$ cat src/rtl/urv_csr_file_pkg.sv
// Shared CSR addresses, operation encodings and helpers for the uRV CSR file.
package urv_csr_file_pkg;

  // Operation encodings; bit 2 selects the zimm operand, bits [1:0] pick RW/RS/RC.
  localparam logic [2:0] CSR_OP_CSRRW  = 3'b001;
  localparam logic [2:0] CSR_OP_CSRRS  = 3'b010;
  localparam logic [2:0] CSR_OP_CSRRC  = 3'b011;
  localparam logic [2:0] CSR_OP_CSRRWI = 3'b101;
  localparam logic [2:0] CSR_OP_CSRRSI = 3'b110;
  localparam logic [2:0] CSR_OP_CSRRCI = 3'b111;

  localparam logic [11:0] CSR_ID_CYCLE     = 12'hC00;
  localparam logic [11:0] CSR_ID_CYCLEH    = 12'hC80;
  localparam logic [11:0] CSR_ID_TIME      = 12'hC01;
  localparam logic [11:0] CSR_ID_TIMEH     = 12'hC81;
  localparam logic [11:0] CSR_ID_INSTRET   = 12'hC02;
  localparam logic [11:0] CSR_ID_INSTRETH  = 12'hC82;
  localparam logic [11:0] CSR_ID_MCYCLE    = 12'hB00;
  localparam logic [11:0] CSR_ID_MCYCLEH   = 12'hB80;
  localparam logic [11:0] CSR_ID_MINSTRET  = 12'hB02;
  localparam logic [11:0] CSR_ID_MINSTRETH = 12'hB82;
  localparam logic [11:0] CSR_ID_MSTATUS   = 12'h300;
  localparam logic [11:0] CSR_ID_MIE       = 12'h304;
  localparam logic [11:0] CSR_ID_MSCRATCH  = 12'h340;
  localparam logic [11:0] CSR_ID_MEPC      = 12'h341;
  localparam logic [11:0] CSR_ID_MCAUSE    = 12'h342;
  localparam logic [11:0] CSR_ID_MIP       = 12'h344;
  localparam logic [11:0] CSR_ID_SCRATCH1  = 12'h7C0;
  localparam logic [11:0] CSR_ID_SCRATCH2  = 12'h7C1;
  localparam logic [11:0] CSR_ID_SCRATCH3  = 12'h7C2;

  typedef enum logic [1:0] {
    CSR_KIND_NONE = 2'b00,
    CSR_KIND_RW   = 2'b01,
    CSR_KIND_RS   = 2'b10,
    CSR_KIND_RC   = 2'b11
  } csr_kind_e;

  function automatic csr_kind_e csr_kind(input logic [2:0] fun);
    return csr_kind_e'(fun[1:0]);
  endfunction

  // RW ops always write; set/clear only write when the source is non-zero.
  function automatic logic csr_write_intent(input logic [2:0] fun, input logic src_zero);
    case (csr_kind(fun))
      CSR_KIND_RW:              return 1'b1;
      CSR_KIND_RS, CSR_KIND_RC: return !src_zero;
      default:                  return 1'b0;
    endcase
  endfunction

  function automatic logic is_ext_writable(input logic [11:0] sel);
    return (sel == CSR_ID_MSTATUS) || (sel == CSR_ID_MIE) ||
           (sel == CSR_ID_MEPC)    || (sel == CSR_ID_MCAUSE);
  endfunction

endpackage

$ cat src/rtl/urv_csr_counter.sv
// Wide free-running counter with independently writable low/high 32-bit halves.
module urv_csr_counter #(
  parameter int g_width = 40
) (
  input  logic               clk_i,
  input  logic               rst_i,
  input  logic               inc_i,
  input  logic               wr_lo_i,
  input  logic               wr_hi_i,
  input  logic [31:0]        wdata_i,
  output logic [g_width-1:0] count_o
);

  logic [g_width-1:0] cnt_q;
  logic [g_width-1:0] cnt_d;

  // A write replaces one half and suppresses the increment on that edge.
  always_comb begin
    cnt_d = cnt_q;
    if (wr_lo_i) begin
      cnt_d[31:0] = wdata_i;
    end else if (wr_hi_i) begin
      cnt_d[g_width-1:32] = wdata_i[g_width-33:0];
    end else if (inc_i) begin
      cnt_d = cnt_q + 1'b1;
    end
  end

  always_ff @(posedge clk_i) begin
    if (rst_i) begin
      cnt_q <= '0;
    end else begin
      cnt_q <= cnt_d;
    end
  end

  assign count_o = cnt_q;

endmodule

$ cat src/rtl/urv_csr_file.sv
// uRV CSR file: counters, scratch bank, legality check and execute-stage registers.
// Optional feature macro: URV_CSR_INSTRET_EN (instret counter storage and writes).
module urv_csr_file
  import urv_csr_file_pkg::*;
#(
  parameter int g_counter_width = 40,
  parameter int g_num_scratch   = 1
) (
  input  logic                       clk_i,
  input  logic                       rst_i,
  input  logic                       x_stall_i,
  input  logic                       x_kill_i,
  input  logic                       d_is_csr_i,
  input  logic [2:0]                 d_fun_i,
  input  logic [4:0]                 d_csr_imm_i,
  input  logic [11:0]                d_csr_sel_i,
  input  logic                       d_csr_src_zero_i,
  input  logic [31:0]                d_rs1_i,
  input  logic                       w_retire_i,
  input  logic [g_counter_width-1:0] csr_time_i,
  input  logic [31:0]                csr_mstatus_i,
  input  logic [31:0]                csr_mip_i,
  input  logic [31:0]                csr_mie_i,
  input  logic [31:0]                csr_mepc_i,
  input  logic [31:0]                csr_mcause_i,
  output logic [31:0]                x_rd_o,
  output logic [31:0]                x_csr_write_value_o,
  output logic                       x_csr_ext_we_o,
  output logic [11:0]                x_csr_sel_o,
  output logic                       x_illegal_o
);

  logic [g_counter_width-1:0] cycle_cnt;
  logic [g_counter_width-1:0] instret_cnt;
  logic [31:0] scratch_q [g_num_scratch];
  logic [31:0] scratch_rd [4];

  logic [31:0] in2, old_val, new_val;
  logic        wr_intent, mapped, scratch_hit, illegal, commit, csr_we;
  logic [1:0]  scratch_idx;

  logic [31:0] x_rd_q, x_wval_q;
  logic        x_ext_we_q, x_illegal_q;
  logic [11:0] x_sel_q;

  // Operand, read mux and legality are all decoded from the decode-stage fields.
  always_comb begin
    in2         = d_fun_i[2] ? {27'b0, d_csr_imm_i} : d_rs1_i;
    wr_intent   = csr_write_intent(d_fun_i, d_csr_src_zero_i);
    old_val     = '0;
    mapped      = 1'b1;
    scratch_hit = 1'b0;
    scratch_idx = 2'd0;
    case (d_csr_sel_i)
      CSR_ID_CYCLE, CSR_ID_MCYCLE:       old_val = cycle_cnt[31:0];
      CSR_ID_CYCLEH, CSR_ID_MCYCLEH:     old_val = 32'(cycle_cnt >> 32);
      CSR_ID_TIME:                       old_val = csr_time_i[31:0];
      CSR_ID_TIMEH:                      old_val = 32'(csr_time_i >> 32);
      CSR_ID_INSTRET, CSR_ID_MINSTRET:   old_val = instret_cnt[31:0];
      CSR_ID_INSTRETH, CSR_ID_MINSTRETH: old_val = 32'(instret_cnt >> 32);
      CSR_ID_MSTATUS:                    old_val = csr_mstatus_i;
      CSR_ID_MIE:                        old_val = csr_mie_i;
      CSR_ID_MEPC:                       old_val = csr_mepc_i;
      CSR_ID_MCAUSE:                     old_val = csr_mcause_i;
      CSR_ID_MIP:                        old_val = csr_mip_i;
      CSR_ID_MSCRATCH: begin
        scratch_hit = 1'b1;
        scratch_idx = 2'd0;
      end
      CSR_ID_SCRATCH1: begin
        scratch_hit = 1'b1;
        scratch_idx = 2'd1;
      end
      CSR_ID_SCRATCH2: begin
        scratch_hit = 1'b1;
        scratch_idx = 2'd2;
      end
      CSR_ID_SCRATCH3: begin
        scratch_hit = 1'b1;
        scratch_idx = 2'd3;
      end
      default: mapped = 1'b0;
    endcase
    if (scratch_hit) begin
      old_val = scratch_rd[scratch_idx];
    end

    case (csr_kind(d_fun_i))
      CSR_KIND_RW: new_val = in2;
      CSR_KIND_RS: new_val = old_val | in2;
      CSR_KIND_RC: new_val = old_val & ~in2;
      default:     new_val = old_val;
    endcase

    illegal = !mapped
            || (scratch_hit && (int'(scratch_idx) >= g_num_scratch))
            || (wr_intent && (d_csr_sel_i[11:10] == 2'b11))
            || (wr_intent && ((d_csr_sel_i == CSR_ID_TIME) || (d_csr_sel_i == CSR_ID_TIMEH)
                              || (d_csr_sel_i == CSR_ID_MIP)));

    commit = !x_stall_i && d_is_csr_i && !x_kill_i && !illegal;
    csr_we = commit && wr_intent;
  end

  urv_csr_counter #(
    .g_width (g_counter_width)
  ) u_cycle (
    .clk_i   (clk_i),
    .rst_i   (rst_i),
    .inc_i   (1'b1),
    .wr_lo_i (csr_we && (d_csr_sel_i == CSR_ID_MCYCLE)),
    .wr_hi_i (csr_we && (d_csr_sel_i == CSR_ID_MCYCLEH)),
    .wdata_i (new_val),
    .count_o (cycle_cnt)
  );

`ifdef URV_CSR_INSTRET_EN
  urv_csr_counter #(
    .g_width (g_counter_width)
  ) u_instret (
    .clk_i   (clk_i),
    .rst_i   (rst_i),
    .inc_i   (w_retire_i),
    .wr_lo_i (csr_we && (d_csr_sel_i == CSR_ID_MINSTRET)),
    .wr_hi_i (csr_we && (d_csr_sel_i == CSR_ID_MINSTRETH)),
    .wdata_i (new_val),
    .count_o (instret_cnt)
  );
`else
  // Without instret storage the addresses stay legal and read as zero.
  logic unused_retire;
  assign unused_retire = w_retire_i;
  assign instret_cnt   = '0;
`endif

  // Scratch bank; reads are padded to four entries so any index decodes cleanly.
  generate
    for (genvar gi = 0; gi < 4; gi++) begin : g_scratch
      if (gi < g_num_scratch) begin : g_present
        always_ff @(posedge clk_i) begin
          if (rst_i) begin
            scratch_q[gi] <= '0;
          end else if (csr_we && scratch_hit && (scratch_idx == 2'(gi))) begin
            scratch_q[gi] <= new_val;
          end
        end
        assign scratch_rd[gi] = scratch_q[gi];
      end else begin : g_absent
        assign scratch_rd[gi] = '0;
      end
    end
  endgenerate

  always_ff @(posedge clk_i) begin
    if (rst_i) begin
      x_rd_q      <= '0;
      x_wval_q    <= '0;
      x_ext_we_q  <= 1'b0;
      x_sel_q     <= '0;
      x_illegal_q <= 1'b0;
    end else if (!x_stall_i) begin
      x_rd_q      <= old_val;
      x_wval_q    <= new_val;
      x_ext_we_q  <= csr_we && is_ext_writable(d_csr_sel_i);
      x_sel_q     <= d_csr_sel_i;
      x_illegal_q <= d_is_csr_i && !x_kill_i && illegal;
    end
  end

  assign x_rd_o              = x_rd_q;
  assign x_csr_write_value_o = x_wval_q;
  assign x_csr_ext_we_o      = x_ext_we_q;
  assign x_csr_sel_o         = x_sel_q;
  assign x_illegal_o         = x_illegal_q;

endmodule

$ cat config.mk
export PLATFORM = asap7
export DESIGN_NAME = urv_csr_file
export DESIGN_NICKNAME = d
export VERILOG_FILES = /design/src/rtl/urv_csr_file_pkg.sv /design/src/rtl/urv_csr_counter.sv /design/src/rtl/urv_csr_file.sv
export SDC_FILE = /design/constraint.sdc
export NUM_CORES = 1
export LEC_CHECK = 0
export BUFFER_PORTS_ARGS = -buffer_cell BUFx2_ASAP7_75t_R
export CORE_MARGIN = 0.75
export CORE_UTILIZATION = 60
export CORNER = BC
export DETAILED_ROUTE_END_ITERATION = 10
export PLACE_DENSITY_LB_ADDON = 0.08
export SLEW_MARGIN = 20
export SYNTH_ARGS = -nofsm -noshare
export SYNTH_HDL_FRONTEND = slang
export SYNTH_SLANG_ARGS = --single-unit
$ cat constraint.sdc
# times in ps, capacitances in fF
create_clock -name clk_i -period 430 [get_ports clk_i]
set_input_delay 43 -clock clk_i [delete_from_list [all_inputs] [get_ports clk_i]]
set_output_delay 43 -clock clk_i [all_outputs]
set_load 2 [all_outputs]
**Word-level counts from Yosys, hierarchy flattened**

Memories as Yosys holds them, arrays and structs flattened.
Index checks and enable logic that the tools add are counted.

- Bitwise operators: 4
- Eq/ne operators: 24
- Mux-type cells: 21
- Magnitude comparators: 2
- Add/subtract/negate cells: 1
- Reductions and logical operators: 34

Operators by type and width:

| cell | number |
|---|---|
| one-hot mux 32 bit (9 select lines) | 1 |
| 2-to-1 mux 32 bit | 7 |
| == test 12 bit (second input constant) | 10 |
| one-hot mux 32 bit (3 select lines) | 1 |
| == test 12 x 10 -> 1 bit (second input constant) | 6 |
| binary-select mux 32 bit (select 2 bit) | 1 |
| adder 40 x 1 -> 40 bit (second input constant) | 1 |
| == test 12 x 11 -> 1 bit (second input constant) | 3 |
| bitwise AND 32 bit | 1 |
| inverter 32 bit | 1 |
| bitwise OR 32 bit | 1 |
| OR reduction 32 bit | 1 |
| OR reduction 19 bit | 1 |
| logical AND 1 bit | 14 |
| logical OR 1 bit | 8 |
| 2-to-1 mux 1 bit | 8 |
| 2-to-1 mux 8 bit | 1 |
| == test 2 bit (second input constant) | 3 |
| one-hot mux 2 bit (3 select lines) | 1 |
| OR reduction 2 bit | 3 |
| logical NOT 1 bit | 5 |
| OR reduction 4 bit | 1 |
| >= comparator 3 bit (second input constant) | 1 |
| inverter 2 -> 3 bit | 1 |
| other kinds (5) | 5 |

- Register bits: 118
- Input port bits: 259
- Memory bits (writable): 32
- Output and inout bits: 78
- Memories kept: 1
- Logic and storage cells: 94

Memory list:

| memory | words | width | read ports | clocked after Yosys merged registers in | wr ports | line | RTL |
|---|---|---|---|---|---|---|---|
| scratch_q | 1 | 32 | 1 | 0 | 1 | urv_csr_file.sv:35 | `logic [31:0] scratch_q [g_num_scratch];` |

**Longest topological paths before layout**

- Depth after elaboration: 17
- Mapped depth: 11
- Mapped depth without buffers: 7

**Hierarchy**

A second synthesis with hierarchy kept.

- Cells, all modules: 1434
- Area, all modules: 164.827 µm²

Modules (own cells, without submodules):

| module | times used | cells an instance | area an instance (µm²) | seq. area each (µm²) |
|---|---|---|---|---|
| urv_csr_file | 1 | 1044 | 120.693 | 32.076 |
| urv_csr_counter | 1 | 390 | 44.134 | 11.664 |

**Least setup slack after synthesis**

OpenSTA, ideal clock, no wires.

- Path type: input to register
- From: input port d_csr_sel_i[2]
- To: memory scratch_q[0][16]
- Cell stages on the path: 10
- Setup time: 15.1 ps
- Data required time: 414.9 ps
- Setup slack: 175.0 ps
- Data arrival time: 239.9 ps
- Buffers on the path: 3
- Cells stage by stage: BUFx6f > NOR2x2 > BUFx6f > AND4x2 > OA21x2 > AO221x2 > OA31x2 > BUFx6f > AND4x1 > OA21x2

- Longest elaborated chain between the ends: 17
- Elaborated cells on any way between the ends: 56
- Classes of those cells: order compare: 1; eq/ne: 19; mux: 14; bitwise: 3; reduce/logical: 19

RTL lines:

| element | line | RTL |
|---|---|---|
| start: declaration | urv_csr_file.sv:16 | `input logic [11:0] d_csr_sel_i,` |
| == test 12 x 11 -> 1 bit (tied with other cells) | urv_csr_file.sv:54 | `case (d_csr_sel_i)` |
| one-hot mux 2 bit (3 select lines) (tied with other cells) | urv_csr_file.sv:54 |  |
| >= comparator 2 x 1 -> 1 bit / 2-to-1 mux 1 bit (equally long branches) | urv_csr_file.sv:96, urv_csr_file.sv:54 |  |
| logical AND 1 bit / logical NOT 1 bit (equally long branches) | urv_csr_file.sv:96, urv_csr_file.sv:95 |  |
| logical OR 1 bit | urv_csr_file.sv:96 | `\|\| (scratch_hit && (int'(scratch_idx) >= g_num_scratch))` |
| logical OR 1 bit | urv_csr_file.sv:97 | `\|\| (wr_intent && (d_csr_sel_i[11:10] == 2'b11))` |
| logical OR 1 bit | urv_csr_file.sv:98 | `\|\| (wr_intent && ((d_csr_sel_i == CSR_ID_TIME) \|\| (d_csr_sel_i == CSR_ID_TIMEH)` |
| logical NOT 1 bit | urv_csr_file.sv:101 | `commit = !x_stall_i && d_is_csr_i && !x_kill_i && !illegal;` |
| logical AND 1 bit | urv_csr_file.sv:101 |  |
| logical AND 1 bit | urv_csr_file.sv:102 | `csr_we = commit && wr_intent;` |
| logical AND 1 bit (2 in series) | urv_csr_file.sv:143 | `end else if (csr_we && scratch_hit && (scratch_idx == 2'(gi))) begin` |
| 2-to-1 mux 1 bit | urv_csr_file.sv:143 |  |
| 2-to-1 mux 1 bit | urv_csr_file.sv:141 | `if (rst_i) begin` |
| 2-to-1 mux 1 bit (implied by the code) | urv_csr_file.sv:144 | `scratch_q[gi] <= new_val;` |
| OR reduction 32 bit (no source line) | - |  |
| 2-to-1 mux 32 bit (no source line) / 2-to-1 mux 1 bit (equally long branches) | - |  |
| end: declaration | urv_csr_file.sv:35 |  |

Several ways; a longest one is shown, not always the timed one. The select of a mux whose other input is x is not followed.

**Final worst setup path**

- From: input port d_csr_sel_i[6]
- To: register u_cycle.cnt_q[32], in the netlist u_cycle.count_o[32]

- Longest elaborated chain between the ends: 12
- Elaborated cells on any way between the ends: 50
- Classes of those cells: order compare: 1; eq/ne: 19; mux: 10; bitwise: 3; reduce/logical: 17

RTL lines:

| element | line | RTL |
|---|---|---|
| parallel branches: the longest is 12 deep, another holds binary-select mux 32 bit (select 2 bit) | - |  |
| end signal: assignment | urv_csr_counter.sv:33 | `cnt_q <= cnt_d;` |
| end: declaration | urv_csr_counter.sv:14 | `logic [g_width-1:0] cnt_q;` |

Several ways; the timed one is not identified. The select of a mux whose other input is x is not followed.
A chain may end at the register's enable or synchronous reset.

==> Implementation_results.wiki <==
{| class="wikitable"
! Metric !! Value
|-
| Status || finished clean
|-
| Core footprint || ~300 µm²
|-
| Total Routed Length || between 6 and 7 mm
|-
| Data arrival at the endpoint of the critical path || 372 ps
|-
| Clock tree buffer depth || 2
|-
| Count of final max-slew check failures || 0
|-
| Yosys warns || 1
|-
| Row cnt || 63
|-
| CTS sink cnt || 150
|-
| Worst setup path start || d_csr_sel_i[6]
|-
| Placed Cells incl. Taps || around 1900
|-
| R2r startpoint || u_cycle.count_o[1]
|-
| Slew of the pin with the lowest slew margin || between 200 and 250 ps
|-
| Wire length of the first global-routing pass || ~8.8 mm
|-
| Number of failing hold endpoints at the final stage || 0
|-
| Final total negative setup slack || 0 ps
|-
| Final critical-path share of the clock period || 73.0%
|-
| Setup slack after placement || about 64 ps
|-
| Tightest hold margin || slightly below 9 ps
|-
| Final weighted congestion in routability-driven placement || ~0.63
|-
| Critical Path Sink || u_cycle.count_o[32]
|-
| Largest fanout of any net on the critical path || 28
|-
| Io pins || roughly 340
|-
| Capturing element type of the critical path || flip-flop
|-
| Area delta synth->final || 13.6%
|-
| Iter 0 DRT Violations || just under 600
|-
| Part of the Yosys area used for sequential elements || 24.3%
|-
| Clock Latency Late Sink || around 65 ps
|-
| CP required || a little under 500 ps
|-
| Root buffer selected by CTS || BUFx4_ASAP7_75t_R
|-
| CTS Buf Count || 17
|-
| Max rail drop VDD || 3.40 mV
|-
| H-tree level count || 4
|-
| Drt first pass iters || 5
|-
| Power after layout || roughly 1.4 mW
|-
| Unrepaired setup endpoints after global routing || no
|-
| Effective utilization at floorplan || between 60% and 70%
|-
| Type of the worst setup path || input pin to flip-flop
|-
| Startpoint class of the critical path || input pin
|-
| Pin count of the biggest net entering global routing || roughly 130
|-
| Full die area || 355 µm²
|-
| Post-cts repair resize count || 0
|-
| Syn avg cell area || 0.116 µm²
|-
| Number of cells in the finished layout apart from fillers || around 1900
|-
| Worst reg-to-reg setup slack || ~140 ps
|-
| Min-Delay Path Depth || 2
|-
| Grt total ovfl || 0
|-
| Cell count after synthesis || ~1600
|-
| Max Cap Viol || 0
|-
| Final critical-path required period || about 310 ps
|-
| Post-CTS Hold Fix Bufs || 0
|-
| Endpoint of the worst register-to-register path || u_cycle.count_o[34]
|-
| Final setup slack of the worst path || roughly 120 ps
|-
| # diodes || 0
|-
| Primary FF master, synth || DFFHQNx1_ASAP7_75t_R
|-
| Share of final-layout standard cells stronger than drive strength 1 || between 40% and 50%
|-
| DRC Markers || 0
|-
| Remaining antenna violation count after routing || 0
|-
| Final #Nets || between 2000 and 2500
|-
| Leak pwr || between 100 and 150 nW
|-
| Post-detailed-route via-to-cell ratio || 9.19
|-
| Post-DP HPWL || between 4 and 5 mm
|-
| Cell area power density || approximately 6600 mW/mm²
|-
| Via count || ~18000
|-
| DIE WIDTH || between 15 and 20 µm
|-
| Die height || between 15 and 20 µm
|-
| Max_slew headroom || a little over a quarter
|-
| Setup repair bufs after CTS || 0
|-
| Total global-route track usage || 19.8%
|-
| Port Buffer Count || between 300 and 400
|-
| Number of distinct standard cells referenced by the synthesized netlist || 49
|-
| Final-report setup violation count || 0
|-
| Number of synthesized register bits || 150
|-
| Number of cells traversed by the worst register-to-register path || 7
|-
| Clock Skews || 4.74 ps
|-
| Number of global-route vias before repair || around 16000
|-
| Post-synthesis instance area || between 150 and 200 µm²
|-
| Average wire per standard cell || approximately 3.1 µm
|-
| TritonCTS clock tree || done
|-
| Post-synthesis async set-or-reset flop share || 0%
|-
| Hold Path Class || input pin to flip-flop
|-
| Total nets after synthesis || about 1800
|-
| Clock-pin slew on the worst setup and hold paths || roughly 15 ps
|-
| Fmax achieved || around 3200 MHz
|}
## synth_stat cells (all sizes together), types with 22 or more instances
cell / count / share of area [%]
AND2: 94 / 4.6
AND3: 125 / 6.1
AND4: 108 / 6.1
AO21: 48 / 2.3
AO221: 27 / 2.2
AOI21: 22 / 1.4
AOI211: 32 / 3.1
BUF: 149 / 6.7
DFFHQN: 150 / 24
INV: 173 / 4.2
NAND2: 57 / 2.8
NOR2: 34 / 1.7
OA21: 80 / 4.5
OA211: 136 / 8.8
OR2: 29 / 1.4
OR3: 74 / 3.6
OR4: 89 / 5.1
## power breakdown
group | internal (mW) | total, mW | switching, mW
Sequential | 0.540 | 0.546 | 0.00547
Clock | 0.320 | 0.562 | 0.242
Combinational | 0.112 | 0.243 | 0.131
Total | 0.972 | 1.35 | 0.378
## worst max-delay path: stages
cell and delay (ps):
BUFx2_ASAP7_75t_R 18, NOR3x1_ASAP7_75t_R 37, AND2x2_ASAP7_75t_R 54, AND4x1_ASAP7_75t_R 75, NOR2x1_ASAP7_75t_R 59, AND4x1_ASAP7_75t_R 27
AO221x1_ASAP7_75t_R 22, OA21x2_ASAP7_75t_R 17
## flip-flops by register name (all words and copies together) (netlist names)
name / count
scratch_q: 32
u_cycle.count_o: 40
x_csr_ext_we_o: 1
x_csr_sel_o: 12
x_csr_write_value_o: 32
x_illegal_o: 1
x_rd_o: 32
## worst min path at each step
| stage | startpoint | end | slack (ps) |
|---|---|---|---|
| global placement | scratch_q[0][29] | scratch_q[0][29] | 40 |
| detailed placement | scratch_q[0][11] | scratch_q[0][11] | 40 |
| floorplan | scratch_q[0][29] | scratch_q[0][29] | 39 |
| finish | rst_i | scratch_q[0][29] | 9 |
| CTS | rst_i | x_csr_write_value_o[11] | 6 |
| global route | rst_i | scratch_q[0][29] | 7 |
## metal layers
metal | wire (µm) | share of wire, % | global-route usage (%) | vias up
M7 | 0 | 0 | 0 | -
M4 | 849 | 14 | 5.53 | 320
M5 | 402 | 6.7 | 8.55 | 3
M2 | 1780 | 30 | 40.5 | 9190
M1 | - | - | - | 6263
M3 | 2990 | 50 | 42.0 | 1885
M6 | 6 | 0.099 | 0 | 0
## layout by cell type (no fill, tap or decap), drive strengths merged, types with 5 or more instances in the layout
cell type  count
AOI211        32
NOR2          34
AO33          11
NOR3           8
OA21          80
AO211          7
OA211        136
OA31          14
AND2          94
AO32          16
BUF          382
AO31           7
AO222          7
OR4           89
NAND2         57
AO22           5
DFFHQN       150
AO221         27
INV          180
AO21          48
AND5           6
AOI21         22
OAI21         15
AND3         125
OR3           74
OR5           18
AND4         108
OR2           29
## kinds of logic (layout without fill, tap and decap cells)
logic type | after synthesis | in the layout | share of synthesized area, %
XOR/XNOR | 5 | 5 | 0.453
AO/OA/AOI/OAI | 431 | 431 | 30.2
flip-flops | 150 | 150 | 24.3
buffers and inverters | 322 | 564 | 10.9
AND/OR/NAND/NOR | 646 | 646 | 34.2
## area by class of cell
| cell class | instances | area [µm²] |
|---|---|---|
| multi-input cells | 1082 | 117 |
| repair buffers | 360 | 26.9 |
| clock inverters | 9 | 1.36 |
| inverters | 173 | 7.58 |
| fillers | 1725 | 89.1 |
| clock buffers | 22 | 4.62 |
| well taps | 126 | 3.67 |
| flip-flops and latches | 150 | 43.7 |
## metrics by stage
step,cell area [µm²],util [%]
2_1_floorplan,180,-
3_3_place_gp,199,67.7
3_5_place_dp,199,67.7
4_1_cts,205,69.7
5_1_grt,205,69.7
6_report,205,69.7
(Power assumes the default switching activity.)
